--- config.mk ---
export PLATFORM = asap7
export DESIGN_NAME = rs_dispatch_cdb
export DESIGN_NICKNAME = d
export VERILOG_FILES = /design/src/rtl/rs_pkg.sv /design/src/rtl/rs_alu.sv /design/src/rtl/rs_dispatch_cdb.sv
export SDC_FILE = /design/constraint.sdc
export NUM_CORES = 1
export LEC_CHECK = 0
export BUFFER_PORTS_ARGS = -buffer_cell BUFx2_ASAP7_75t_R
export CORE_AREA = 1 1 31.1 31.3
export CORNER = BC
export CTS_CLUSTER_DIAMETER = 10
export DETAILED_ROUTE_END_ITERATION = 10
export DIE_AREA = 0 0 32.1 32.3
export GPL_TIMING_DRIVEN = 1
export REMOVE_ABC_BUFFERS = 1
export SLEW_MARGIN = 20
export SYNTH_ARGS = -nofsm -noshare
export SYNTH_HDL_FRONTEND = slang
export SYNTH_SLANG_ARGS = --single-unit
--- constraint.sdc ---
# times in ps, capacitances in fF
create_clock -name clk -period 970 [get_ports clk]
set_input_delay 145.5 -clock clk [delete_from_list [all_inputs] [get_ports clk]]
set_output_delay 145.5 -clock clk [all_outputs]
set_load 5 [all_outputs]
--- src/rtl/rs_pkg.sv ---
// Shared types for the reservation-station dispatch / CDB slice:
// station entry layout, ALU opcode encoding and default sizes.
package rs_pkg;

    localparam int RS_SIZE_DEF = 8;
    localparam int TAG_W_DEF   = 4;
    localparam int XLEN_DEF    = 32;

    typedef enum logic [3:0] {
        OP_ADD  = 4'd0,
        OP_SUB  = 4'd1,
        OP_AND  = 4'd2,
        OP_OR   = 4'd3,
        OP_XOR  = 4'd4,
        OP_SLL  = 4'd5,
        OP_SRL  = 4'd6,
        OP_SRA  = 4'd7,
        OP_SLT  = 4'd8,
        OP_SLTU = 4'd9
    } rs_alu_op_t;

    typedef struct packed {
        logic [6:0]           operation;
        logic [TAG_W_DEF-1:0] tag;
        logic                 busy_r1;
        logic                 busy_r2;
        logic [XLEN_DEF-1:0]  r1;
        logic [XLEN_DEF-1:0]  r2;
        logic [XLEN_DEF-1:0]  pc;
        logic                 sent_to_alu;
    } rs_t;

endpackage

--- src/rtl/rs_alu.sv ---
// Purely combinational integer ALU shared by the functional units.
// Unlisted opcodes produce zero; shifts use the low five bits of r2.
module rs_alu
    import rs_pkg::*;
#(
    parameter int XLEN = XLEN_DEF
) (
    input  logic [3:0]      op_i,
    input  logic [XLEN-1:0] r1_i,
    input  logic [XLEN-1:0] r2_i,
    output logic [XLEN-1:0] result_o
);

    logic [4:0] shamt_s;
    assign shamt_s = r2_i[4:0];

    // Result mux over the supported operations.
    always_comb begin
        result_o = '0;
        case (op_i)
            OP_ADD:  result_o = r1_i + r2_i;
            OP_SUB:  result_o = r1_i - r2_i;
            OP_AND:  result_o = r1_i & r2_i;
            OP_OR:   result_o = r1_i | r2_i;
            OP_XOR:  result_o = r1_i ^ r2_i;
            OP_SLL:  result_o = r1_i << shamt_s;
            OP_SRL:  result_o = r1_i >> shamt_s;
            OP_SRA:  result_o = $signed(r1_i) >>> shamt_s;
            OP_SLT:  result_o = {{(XLEN-1){1'b0}}, ($signed(r1_i) < $signed(r2_i))};
            OP_SLTU: result_o = {{(XLEN-1){1'b0}}, (r1_i < r2_i)};
            default: result_o = '0;
        endcase
    end

endmodule

--- src/rtl/rs_dispatch_cdb.sv ---
// Reservation-station dispatch into a two-stage EX/WB pipe and CDB producer.
// Optional macro RS_DISPATCH_RR_EN: round-robin selection starting after the
// last issued index; when undefined, lowest index wins and no pointer exists.
module rs_dispatch_cdb
    import rs_pkg::*;
#(
    parameter int RS_SIZE = RS_SIZE_DEF,
    parameter int TAG_W   = TAG_W_DEF,
    parameter int XLEN    = XLEN_DEF,
    localparam int IDX_W  = $clog2(RS_SIZE)
) (
    input  logic               clk,
    input  logic               rst,
    input  logic               flush,
    input  logic [RS_SIZE-1:0] rs_valid,
    input  logic [RS_SIZE-1:0] rs_ready,
    input  rs_t                rs_data [RS_SIZE],
    output logic               sent_valid,
    output logic [IDX_W-1:0]   sent_idx,
    output logic               cdb_req,
    input  logic               cdb_grant,
    output logic               cdb_valid,
    output logic [TAG_W-1:0]   cdb_tag,
    output logic [XLEN-1:0]    cdb_value,
    output logic [RS_SIZE-1:0] rs_done
);

    // Pipeline state
    logic               ex_v_q,   ex_v_d;
    logic [3:0]         ex_op_q,  ex_op_d;
    logic [TAG_W-1:0]   ex_tag_q, ex_tag_d;
    logic [XLEN-1:0]    ex_r1_q,  ex_r1_d;
    logic [XLEN-1:0]    ex_r2_q,  ex_r2_d;
    logic [IDX_W-1:0]   ex_idx_q, ex_idx_d;
    logic               wb_v_q,   wb_v_d;
    logic [TAG_W-1:0]   wb_tag_q, wb_tag_d;
    logic [XLEN-1:0]    wb_val_q, wb_val_d;
    logic [IDX_W-1:0]   wb_idx_q, wb_idx_d;
    logic [RS_SIZE-1:0] inflight_q, inflight_d;

    logic [RS_SIZE-1:0] cand_s;
    logic [RS_SIZE-1:0] rs_done_s;
    logic [IDX_W-1:0]   start_s;
    logic [IDX_W-1:0]   sel_idx_s;
    logic               found_s;
    logic               cdb_valid_s;
    logic               wb_free_s;
    logic               ex_adv_s;
    logic               issue_s;
    logic [XLEN-1:0]    alu_res_s;
    logic [RS_SIZE-1:0] unused_s;

`ifdef RS_DISPATCH_RR_EN
    logic [IDX_W-1:0] rr_q, rr_d;

    assign start_s = rr_q + IDX_W'(1);

    // Pointer remembers the last issued index; moves only on issue.
    always_comb begin
        if (issue_s) begin
            rr_d = sel_idx_s;
        end else begin
            rr_d = rr_q;
        end
    end

    // Round-robin pointer register.
    always_ff @(posedge clk or negedge rst) begin
        if (!rst) begin
            rr_q <= '0;
        end else begin
            rr_q <= rr_d;
        end
    end
`else
    assign start_s = '0;
`endif

    // WB drains only on an unflushed grant; EX moves when anything ahead frees.
    assign cdb_valid_s = wb_v_q & cdb_grant & ~flush;
    assign wb_free_s   = ~wb_v_q | cdb_valid_s;
    assign ex_adv_s    = ~ex_v_q | wb_free_s;
    assign rs_done_s   = cdb_valid_s ? ({{(RS_SIZE-1){1'b0}}, 1'b1} << wb_idx_q) : '0;
    // An entry whose done pulses now is still visible to us until the next edge.
    assign cand_s      = rs_valid & rs_ready & ~inflight_q & ~rs_done_s;
    assign issue_s     = found_s & ex_adv_s & ~flush & rst;

    // First candidate found scanning upward from start_s with wrap.
    always_comb begin
        int k;
        found_s   = 1'b0;
        sel_idx_s = '0;
        for (int i = 0; i < RS_SIZE; i++) begin
            k = (int'(start_s) + i) % RS_SIZE;
            if (!found_s && cand_s[k]) begin
                found_s   = 1'b1;
                sel_idx_s = IDX_W'(k);
            end else begin
                found_s   = found_s;
            end
        end
    end

    // Station fields this unit does not consume.
    always_comb begin
        for (int i = 0; i < RS_SIZE; i++) begin
            unused_s[i] = ^{rs_data[i].busy_r1, rs_data[i].busy_r2, rs_data[i].pc,
                            rs_data[i].sent_to_alu, rs_data[i].operation[6:4]};
        end
    end

    rs_alu #(.XLEN(XLEN)) u_alu (
        .op_i     (ex_op_q),
        .r1_i     (ex_r1_q),
        .r2_i     (ex_r2_q),
        .result_o (alu_res_s)
    );

    // Next-state for EX, WB and the in-flight mask; flush squashes everything.
    always_comb begin
        ex_v_d     = ex_v_q;
        ex_op_d    = ex_op_q;
        ex_tag_d   = ex_tag_q;
        ex_r1_d    = ex_r1_q;
        ex_r2_d    = ex_r2_q;
        ex_idx_d   = ex_idx_q;
        wb_v_d     = wb_v_q;
        wb_tag_d   = wb_tag_q;
        wb_val_d   = wb_val_q;
        wb_idx_d   = wb_idx_q;
        inflight_d = inflight_q;
        if (flush) begin
            ex_v_d     = 1'b0;
            wb_v_d     = 1'b0;
            inflight_d = '0;
        end else begin
            inflight_d = inflight_q & ~rs_done_s;
            if (issue_s) begin
                inflight_d[sel_idx_s] = 1'b1;
            end else begin
                inflight_d = inflight_d;
            end
            if (wb_free_s) begin
                wb_v_d   = ex_v_q;
                wb_tag_d = ex_tag_q;
                wb_val_d = alu_res_s;
                wb_idx_d = ex_idx_q;
            end else begin
                wb_v_d   = wb_v_q;
            end
            if (ex_adv_s) begin
                ex_v_d = issue_s;
                if (issue_s) begin
                    ex_op_d  = rs_data[sel_idx_s].operation[3:0];
                    ex_tag_d = rs_data[sel_idx_s].tag;
                    ex_r1_d  = rs_data[sel_idx_s].r1;
                    ex_r2_d  = rs_data[sel_idx_s].r2;
                    ex_idx_d = sel_idx_s;
                end else begin
                    ex_idx_d = ex_idx_q;
                end
            end else begin
                ex_v_d = ex_v_q;
            end
        end
    end

    // Pipeline and in-flight registers.
    always_ff @(posedge clk or negedge rst) begin
        if (!rst) begin
            ex_v_q     <= 1'b0;
            ex_op_q    <= '0;
            ex_tag_q   <= '0;
            ex_r1_q    <= '0;
            ex_r2_q    <= '0;
            ex_idx_q   <= '0;
            wb_v_q     <= 1'b0;
            wb_tag_q   <= '0;
            wb_val_q   <= '0;
            wb_idx_q   <= '0;
            inflight_q <= '0;
        end else begin
            ex_v_q     <= ex_v_d;
            ex_op_q    <= ex_op_d;
            ex_tag_q   <= ex_tag_d;
            ex_r1_q    <= ex_r1_d;
            ex_r2_q    <= ex_r2_d;
            ex_idx_q   <= ex_idx_d;
            wb_v_q     <= wb_v_d;
            wb_tag_q   <= wb_tag_d;
            wb_val_q   <= wb_val_d;
            wb_idx_q   <= wb_idx_d;
            inflight_q <= inflight_d;
        end
    end

    assign sent_valid = issue_s;
    assign sent_idx   = issue_s ? sel_idx_s : '0;
    assign cdb_req    = wb_v_q;
    assign cdb_valid  = cdb_valid_s;
    assign cdb_tag    = wb_tag_q;
    assign cdb_value  = wb_val_q;
    assign rs_done    = rs_done_s;

endmodule

==> run summary, run 1 <==
SETUP PATH
----------------------------------------------------------------------------------------------------
Critical register-to-register path endpoint                                              ex_r2_q[10]
Setup slack of the worst register-to-register path                                            433 ps
Depth of the worst register-to-register path                                                      12
Kind of critical path                                                                         in2out
Kind of end point of the critical path                                                   output port
CP Data Arrival Time                                                                          508 ps
Kind of launch point of the worst setup path                                            primary input
Startpoint of the worst-slack reg-to-reg timing path                                     wb_idx_q[0]
Worst Path Required                                                                           825 ps
Critical path peak fanout                                                                         33

HOLD PATH
----------------------------------------------------------------------------------------------------
Depth of the worst hold-timing path                                                                1
Hold Path Origin                                                                        cdb_value[17]
Type of the worst min-delay path                                                             reg2reg
End of the worst hold path                                                              cdb_value[17]

CLOCK TREE
----------------------------------------------------------------------------------------------------
Quantity of gates resized following cts                                                            0
Clock insertion delay at the later pin of the skew report                                      72 ps
Number of buffers added for setup after CTS                                                        0
Clock root buffer                                                                       BUFx8_ASAP7_75t_R
Number of buffers inserted during clock tree synthesis                                            17
Clk buf depth                                                                                      2
Clock-pin slew reported for the worst setup and hold paths after clock tree synthesis          10 ps
Hold buffer count at CTS                                                                           0
CTS H-Tree Depth                                                                                   4
Clock Sink Count                                                                                 124
TritonCTS clock tree                                                                            done

FLOORPLANNING
----------------------------------------------------------------------------------------------------
Row Count                                                                                        111
Die X-Extent                                                                                 32.1 um
Core Area                                                                                  900 sq um
Starting density of the core                                                                   34.2%
Floorplan die height                                                                         32.3 um
Area of the die                                                                           1040 sq um
Boundary Pins                                                                                    950

LOGIC SYNTHESIS
----------------------------------------------------------------------------------------------------
Post-synthesis instance total                                                                   2830
Top-area cell type share of the netlist area                                                   15.3%
Synth top area cells                                                                    DFFASRHQNx1_ASAP7_75t_R, AO21x1_ASAP7_75t_R, AND3x1_ASAP7_75t_R, OA211x2_ASAP7_75t_R, BUFx2_ASAP7_75t_R
Post-Synthesis Cell Area                                                                   308 sq um
Number of distinct standard cells referenced by the synthesized netlist                           45
Cell taking the most area after synthesis                                               DFFASRHQNx1_ASAP7_75t_R
Share of flip-flops with an asynchronous set or reset after synthesis                           100%
Portion of the post-synthesis area used by sequential elements                                 15.3%
Flop and latch count out of synthesis                                                            124
Mean instance size in the synthesized netlist                                            0.109 sq um
Synth Warn #                                                                                       1
Main flop type after synthesis                                                          DFFASRHQNx1_ASAP7_75t_R

ROUTING
----------------------------------------------------------------------------------------------------
M2 wire length                                                                               4.39 mm
Total vias in the final route                                                                  30600
Number of iterations in the first detailed-routing pass                                            4
Total wirelength of the detailed-routed design                                               11.4 mm
M3 wirelength from detailed routing                                                          4.90 mm
Topmost layer with routed signal wires                                                            M7
DRC errors left                                                                                    0
Remaining number of nets flagged by the antenna check after routing                                0
M4 routed wirelength                                                                         1.71 mm
Number of DRC markers in iteration 0                                                             893
Drt via density                                                                                 8.40
Wire length per cell after detailed routing                                                  3.14 um

STA
----------------------------------------------------------------------------------------------------
Slew at the pin closest to its max-slew limit                                                 300 ps
Setup repair after global routing missed its margin                                               no
Remaining max-slew budget at the tightest pin                                                  6.40%
Minimum hold slack                                                                           39.0 ps
Final hold vios                                                                                    0
Max Transition Viols Final                                                                         0
Period utilisation layout                                                                      67.3%
Clk_skew                                                                                     13.5 ps
Final setup violating endpoints                                                                    0
Minimum period implied by the final worst setup slack                                         653 ps
Maximum achievable frequency                                                                1530 MHz

GRT
----------------------------------------------------------------------------------------------------
Pin count of the biggest net entering global routing                                             103
Leftover overflow at the end of global routing                                                     0
Overall global routing resource usage                                                          12.7%
Vias in the first global route                                                                 26500
Wire length of the first global-routing pass                                                 16.2 mm

FINAL LAYOUT
----------------------------------------------------------------------------------------------------
Sequential standard cell area                                                             47.0 sq um
Most common cell after layout, fill and taps aside                                      BUFx2_ASAP7_75t_R
Layout cell share with drive strength beyond 1                                                 48.4%
Fill cells                                                                                      5010
Combined area of the multi-input logic cells                                               232 sq um
Layout Nets                                                                                     4255
Share of the core filled with cells in the final layout                                        39.7%
Layout area overhead                                                                           15.9%
Most frequent cells in the layout                                                       BUFx2_ASAP7_75t_R, AO21x1_ASAP7_75t_R, AND3x1_ASAP7_75t_R, OA211x2_ASAP7_75t_R, OA21x2_ASAP7_75t_R
Diode count                                                                                        0

POWER AND IR DROP
----------------------------------------------------------------------------------------------------
Clk network pwr share                                                                          11.8%
LEAKAGE                                                                                       225 nW
Part of the total power dissipated in sequential elements                                      15.0%
PwrDens                                                                                 7030 nW/um^2
Internal Pwr Total                                                                           1.38 mW
Switching power                                                                              1.12 mW
Gate power share                                                                               73.2%
Tot Pwr                                                                                      2.51 mW
Share of total power consumed by net switching                                                 44.8%
Peak supply drop                                                                             2010 uV

STATUS
----------------------------------------------------------------------------------------------------
Outcome                                                                                 finished clean

JOB
----------------------------------------------------------------------------------------------------
MaxCap Viol Count                                                                                  0

PLACE
----------------------------------------------------------------------------------------------------
IO Port Bufs                                                                                     645
Gp weighted congestion                                                                         0.660
DP HPWL                                                                                      8.78 mm

==> worst max-delay path, stage by stage <==
cell,delay [ps]
BUFx2_ASAP7_75t_R,27
OR4x1_ASAP7_75t_R,45
OA21x2_ASAP7_75t_R,27
OR4x2_ASAP7_75t_R,39
OR2x2_ASAP7_75t_R,24
OAI21x1_ASAP7_75t_R,67
INVx2_ASAP7_75t_R,23
OA21x2_ASAP7_75t_R,40
BUFx2_ASAP7_75t_R,38
==> power by group through the flow <==
stage	Sequential (mW)	Clock, mW	Combinational (mW)
detailed placement	0.378	0	1.81
global placement	0.378	0	1.80
CTS	0.375	0.302	1.81
finish	0.375	0.297	1.84
floorplan	0.389	0	1.55
global route	0.382	0.309	1.89
==> worst max path at each step <==
stage,from,end,slack (ps),cells past startpoint
6_report,flush,sent_idx[2],317,9
5_1_grt,flush,sent_idx[2],299,9
4_1_cts,flush,sent_idx[2],315,9
3_5_place_dp,flush,sent_idx[2],316,9
3_3_place_gp,flush,sent_idx[2],317,9
2_1_floorplan,cdb_grant,sent_idx[0],-1062,7
==> logic make-up (layout without fill, tap and decap cells) <==
family	Yosys count	after routing	synth area share, %
fa+ha+maj	62	62	2.69
xor+xnor	88	88	4.58
other cells	1	124	0.0142
compound gates	1151	1151	40.3
buf+inv	444	856	9.48
simple gates	960	960	27.6
flops	124	124	15.3
==> Yosys cell counts (60+ instances only) <==
| cell type | instances |
|---|---|
| NAND2x1_ASAP7_75t_R | 107 |
| MAJx2_ASAP7_75t_R | 60 |
| BUFx2_ASAP7_75t_R | 261 |
| AND3x1_ASAP7_75t_R | 331 |
| OA211x2_ASAP7_75t_R | 222 |
| OA21x2_ASAP7_75t_R | 175 |
| AND2x2_ASAP7_75t_R | 166 |
| AO221x1_ASAP7_75t_R | 108 |
| AO21x1_ASAP7_75t_R | 484 |
| OR2x2_ASAP7_75t_R | 169 |
| INVx1_ASAP7_75t_R | 142 |
| OR3x1_ASAP7_75t_R | 83 |
| DFFASRHQNx1_ASAP7_75t_R | 124 |
==> state kept, by name, indices dropped and copies added (netlist names) <==
name        count
ex_op_q         4
ex_r2_q        32
wb_idx_q        3
cdb_req         1
cdb_tag         4
inflight_q      8
ex_tag_q        4
ex_idx_q        3
ex_r1_q        32
cdb_value      32
ex_v_q          1
==> final cells by class <==
cell class	instances	area share, %
Inverter	145	1.79
Clock inverter	11	0.278
Timing Repair Buffer	680	14.3
Tap cell	278	2.27
Multi-Input combinational cell	2261	64.9
Tie cell	124	1.52
Clock buffer	20	1.68
Sequential cell	124	13.2
==> through the flow <==
step | cell area, sq um | TNS, ps | cells | setup WS [ps]
2_1_floorplan | 290 | -73161 | 2654 | -1062
3_3_place_gp | 349 | 0 | 3610 | 317
3_5_place_dp | 349 | 0 | 3610 | 316
4_1_cts | 356 | 0 | 3641 | 315
5_1_grt | 357 | 0 | 3643 | 299
6_report | 357 | 0 | 3643 | 317
==> per-layer routing <==
metal | vias up | track usage, %
M7 | - | 0
M6 | 8 | 0
M5 | 10 | 3.08
M4 | 365 | 6.66
M3 | 2336 | 22.7
M2 | 16600 | 30.2
M1 | 11200 | -
No activity file was read; power rests on OpenSTA's default activity.
==> run 2, diff against run 1 <==
ABC_AREA = 1   (was not set)
CORE_AREA = 1 1 31.5 31.7   (was 1 1 31.1 31.3)
DIE_AREA = 0 0 32.5 32.7   (was 0 0 32.1 32.3)
PLACE_DENSITY = 0.66   (was not set)
clock period = 645 ps   (was 970 ps; I/O delays follow)
==> run 2 against run 1 <==
Routed wire length up 8.3%. Largest cell class unchanged. Clock power up 48%. Total power is 66% higher. Sequential share of layout area is 2.1 points lower. Highest routed layer is now M5.
==> run summary, run 2 <==
FINAL LAYOUT
----------------------------------------------------------------------------------------------------
Sequential standard cell area                                                             47.0 sq um   unchanged
Layout cell share with drive strength beyond 1                                                 25.6%   -23 points
Combined area of the multi-input logic cells                                               285 sq um   +23%
Most frequent cells in the layout                                                       NAND2x1_ASAP7_75t_R, BUFx2_ASAP7_75t_R, AOI21x1_ASAP7_75t_R, OAI21x1_ASAP7_75t_R
Layout area overhead                                                                           15.4%
Most common cell after layout, fill and taps aside                                      NAND2x1_ASAP7_75t_R
Layout Nets                                                                                     5115   +20%
Diode count                                                                                        0   unchanged
Fill cells                                                                                      5419   +8.2%
Design area                                                                                426 sq um   +19%

LOGIC SYNTHESIS
----------------------------------------------------------------------------------------------------
Share of flip-flops with an asynchronous set or reset after synthesis                           100%   unchanged
Flop and latch count out of synthesis                                                            124   unchanged
Mean instance size in the synthesized netlist                                            0.103 sq um   -5.7%
Ranking of synthesized cells by instance count                                          NAND2x1_ASAP7_75t_R, AOI21x1_ASAP7_75t_R, OAI21x1_ASAP7_75t_R
Post-synthesis instance total                                                                   3599   +27%
Cell taking the most area after synthesis                                               AOI21x1_ASAP7_75t_R
Synth Warn #                                                                                       1   unchanged
Number of distinct standard cells referenced by the synthesized netlist                           40   -11%
Main flop type after synthesis                                                          DFFASRHQNx1_ASAP7_75t_R
Portion of the post-synthesis area used by sequential elements                                 12.7%   -2.5 points
Synth top area cells                                                                    AOI21x1_ASAP7_75t_R, NAND2x1_ASAP7_75t_R, OAI21x1_ASAP7_75t_R, DFFASRHQNx1_ASAP7_75t_R, NOR2x1_ASAP7_75t_R
Most frequent cell after synthesis                                                      NAND2x1_ASAP7_75t_R
Top-area cell type share of the netlist area                                                   17.0%   +1.7 points
Post-Synthesis Cell Area                                                                   369 sq um   +20%

STA
----------------------------------------------------------------------------------------------------
Minimum period implied by the final worst setup slack                                         512 ps
Setup repair after global routing missed its margin                                               no
Final setup violating endpoints                                                                    0   unchanged
Max Transition Viols Final                                                                         0   unchanged
Slew at the pin closest to its max-slew limit                                                 219 ps   -81.0 ps
Minimum hold slack                                                                           30.4 ps   -8.58 ps
Period utilisation layout                                                                      79.4%
Maximum achievable frequency                                                                1950 MHz
Setup Total Neg Slack                                                                           0 ps   unchanged
Remaining max-slew budget at the tightest pin                                                  31.7%   +25 points
Clk_skew                                                                                     8.26 ps   -5.19 ps
Final hold vios                                                                                    0   unchanged
Fin worst setup slack                                                                         133 ps   -184 ps

PLACE
----------------------------------------------------------------------------------------------------
Gp weighted congestion                                                                         0.647   -1.9%
Minimum setup slack after placement                                                           137 ps   -179 ps
DP HPWL                                                                                      10.4 mm   +19%
Post-Place Cell Area                                                                       419 sq um   +20%
IO Port Bufs                                                                                     645   unchanged

HOLD PATH
----------------------------------------------------------------------------------------------------
Type of the worst min-delay path                                                            in2async

CLOCK TREE
----------------------------------------------------------------------------------------------------
Hold buffer count at CTS                                                                           0   unchanged
Quantity of gates resized following cts                                                            0   unchanged
CTS H-Tree Depth                                                                                   4   unchanged
Clock Sink Count                                                                                 124   unchanged
Clock root buffer                                                                       BUFx8_ASAP7_75t_R
Clock insertion delay at the later pin of the skew report                                      67 ps   -5 ps
Clk buf depth                                                                                      2   unchanged
Number of buffers added for setup after CTS                                                        0   unchanged
Number of buffers inserted during clock tree synthesis                                            17   unchanged
Clock-pin slew reported for the worst setup and hold paths after clock tree synthesis          13 ps   +3 ps
TritonCTS clock tree                                                                            done

POWER AND IR DROP
----------------------------------------------------------------------------------------------------
Internal Pwr Total                                                                           1.84 mW   +33%
Switching power                                                                              2.33 mW   +110%
Clk network pwr share                                                                          10.6%   -1.2 points
Part of the total power dissipated in sequential elements                                      13.4%   -1.6 points
LEAKAGE                                                                                       243 nW   +8.2%
Share of total power consumed by net switching                                                 55.8%   +11 points
Peak supply drop                                                                             3410 uV   +70%
PwrDens                                                                                 9790 nW/um^2   +39%
Gate power share                                                                               76.1%   +2.9 points

ROUTING
----------------------------------------------------------------------------------------------------
Total vias in the final route                                                                  33400   +9.3%
Wire length per cell after detailed routing                                                  2.75 um   -12%
M3 wirelength from detailed routing                                                          5.56 mm   +13%
Remaining number of nets flagged by the antenna check after routing                                0   unchanged
Number of iterations in the first detailed-routing pass                                            4   unchanged
M4 routed wirelength                                                                         1.67 mm   -2.3%
Drt via density                                                                                 7.41   -12%
Number of DRC markers in iteration 0                                                             471   -47%
Total wirelength of the detailed-routed design                                               12.4 mm   +8.3%
M2 wire length                                                                               4.53 mm   +3.3%
DRC errors left                                                                                    0   unchanged

SETUP PATH
----------------------------------------------------------------------------------------------------
Setup slack of the worst register-to-register path                                            191 ps   -242 ps
Worst Path Required                                                                           548 ps   -276 ps
Capture point of the critical path                                                       sent_idx[2]
Kind of critical path                                                                        reg2out
CP Data Arrival Time                                                                          415 ps   -92 ps
Kind of end point of the critical path                                                   output port
Startpoint of the worst-slack reg-to-reg timing path                                         cdb_req
Kind of launch point of the worst setup path                                                register
Critical path peak fanout                                                                         36   +9.1%
Crit path launch                                                                         wb_idx_q[1]
Critical register-to-register path endpoint                                               ex_r1_q[7]
Depth of the worst register-to-register path                                                      15   +3

GRT
----------------------------------------------------------------------------------------------------
Pin count of the biggest net entering global routing                                              66   -36%
Vias in the first global route                                                                 30300   +14%
Leftover overflow at the end of global routing                                                     0   unchanged
Wire length of the first global-routing pass                                                 17.9 mm   +10%
Overall global routing resource usage                                                          13.7%   +1.0 points

FLOORPLANNING
----------------------------------------------------------------------------------------------------
Floorplan die height                                                                         32.7 um   +1.2%
Die X-Extent                                                                                 32.5 um   +1.2%
Starting density of the core                                                                   39.7%   +5.5 points
Area of the die                                                                           1060 sq um   +2.5%
Row Count                                                                                        113   +1.8%
Boundary Pins                                                                                    950   unchanged
Core Area                                                                                  929 sq um   +3.3%

JOB
----------------------------------------------------------------------------------------------------
MaxCap Viol Count                                                                                  0   unchanged

STATUS
----------------------------------------------------------------------------------------------------
Outcome                                                                                 finished clean

-- run 2: changes by cell type after synthesis, sizes merged, moves of 104 or more --
| cell | before | now |
|---|---|---|
| OR2 | 169 | 14 |
| OAI21 | 48 | 470 |
| AND3 | 331 | 52 |
| OA21 | 175 | 71 |
| NOR2 | 54 | 440 |
| INV | 145 | 445 |
| AOI21 | 33 | 538 |
| OA211 | 222 | 9 |
| NAND2 | 107 | 654 |
| AO21 | 484 | 211 |
-- run 2: logic make-up (layout without fill, tap and decap cells) --
group                    count (synthesis)  after routing  synth area share (%)
XOR/XNOR                                48             48                  2.08
other                                    1            124                0.0118
buffers and inverters                  679           1181                  10.1
AND/OR/NAND/NOR                       1399           1399                  34.0
adder cells (fa/ha/maj)                  9              9                 0.359
flip-flops                             124            124                  12.7
AO/OA/AOI/OAI                         1339           1339                  40.7
-- run 2: power by group through the flow --
stage,Sequential (mW),Combinational [mW],Clock (mW)
final,0.558,3.17,0.441
after global routing,0.562,3.28,0.458
after CTS,0.553,3.13,0.449
after detailed placement,0.557,3.13,0
after global placement,0.556,3.11,0
after floorplan,0.583,3.19,0
-- run 2: layer usage --
layer	vias up	part of all wire, %	track usage, %
M7	-	0	0
M4	465	14	6.26
M5	0	5.1	4.26
M3	2455	45	25.9
M1	12800	-	-
M6	0	0	0
M2	17700	37	30.8
-- run 2: final cells by class --
cell class	count	share of cell area [%]
timing repair buffer	706	12.5
inverter	445	4.61
tie	124	1.27
multi-input combinational	2795	67.0
clock buffer	23	1.50
clock inverter	7	0.157
tap	283	1.94
sequential	124	11.0
-- run 2: how the worst min path moves through the flow --
stage,startpoint,end,slack (ps),cells after the start
2_1_floorplan,ex_v_q,cdb_req,41,1
3_3_place_gp,ex_v_q,cdb_req,42,1
3_5_place_dp,ex_v_q,cdb_req,43,1
4_1_cts,rst,inflight_q[0],34,1
5_1_grt,rst,inflight_q[0],31,1
6_report,rst,inflight_q[0],30,1
-- run 2: worst max-delay path, cell delays in order, from the launching register on --
cell and delay (ps):
DFFASRHQNx1_ASAP7_75t_R 69, NOR2x1_ASAP7_75t_R 22, NAND2x1_ASAP7_75t_R 14, OAI21x1_ASAP7_75t_R 16, NAND2x1_ASAP7_75t_R 15, NOR2x2_ASAP7_75t_R 16, NAND2x1_ASAP7_75t_R 18, NOR2x1_ASAP7_75t_R 17
NAND2x1_ASAP7_75t_R 12, NAND2x2_ASAP7_75t_R 49, NOR2x2_ASAP7_75t_R 53, BUFx2_ASAP7_75t_R 34
-- run 2: metrics by stage --
stage	util, %	power (mW)	instances
floorplan	-	3.77	3488
global placement	45.1	3.67	4477
detailed placement	45.1	3.69	4477
CTS	45.9	4.14	4507
global route	45.9	4.30	4507
finish	45.9	4.17	4507
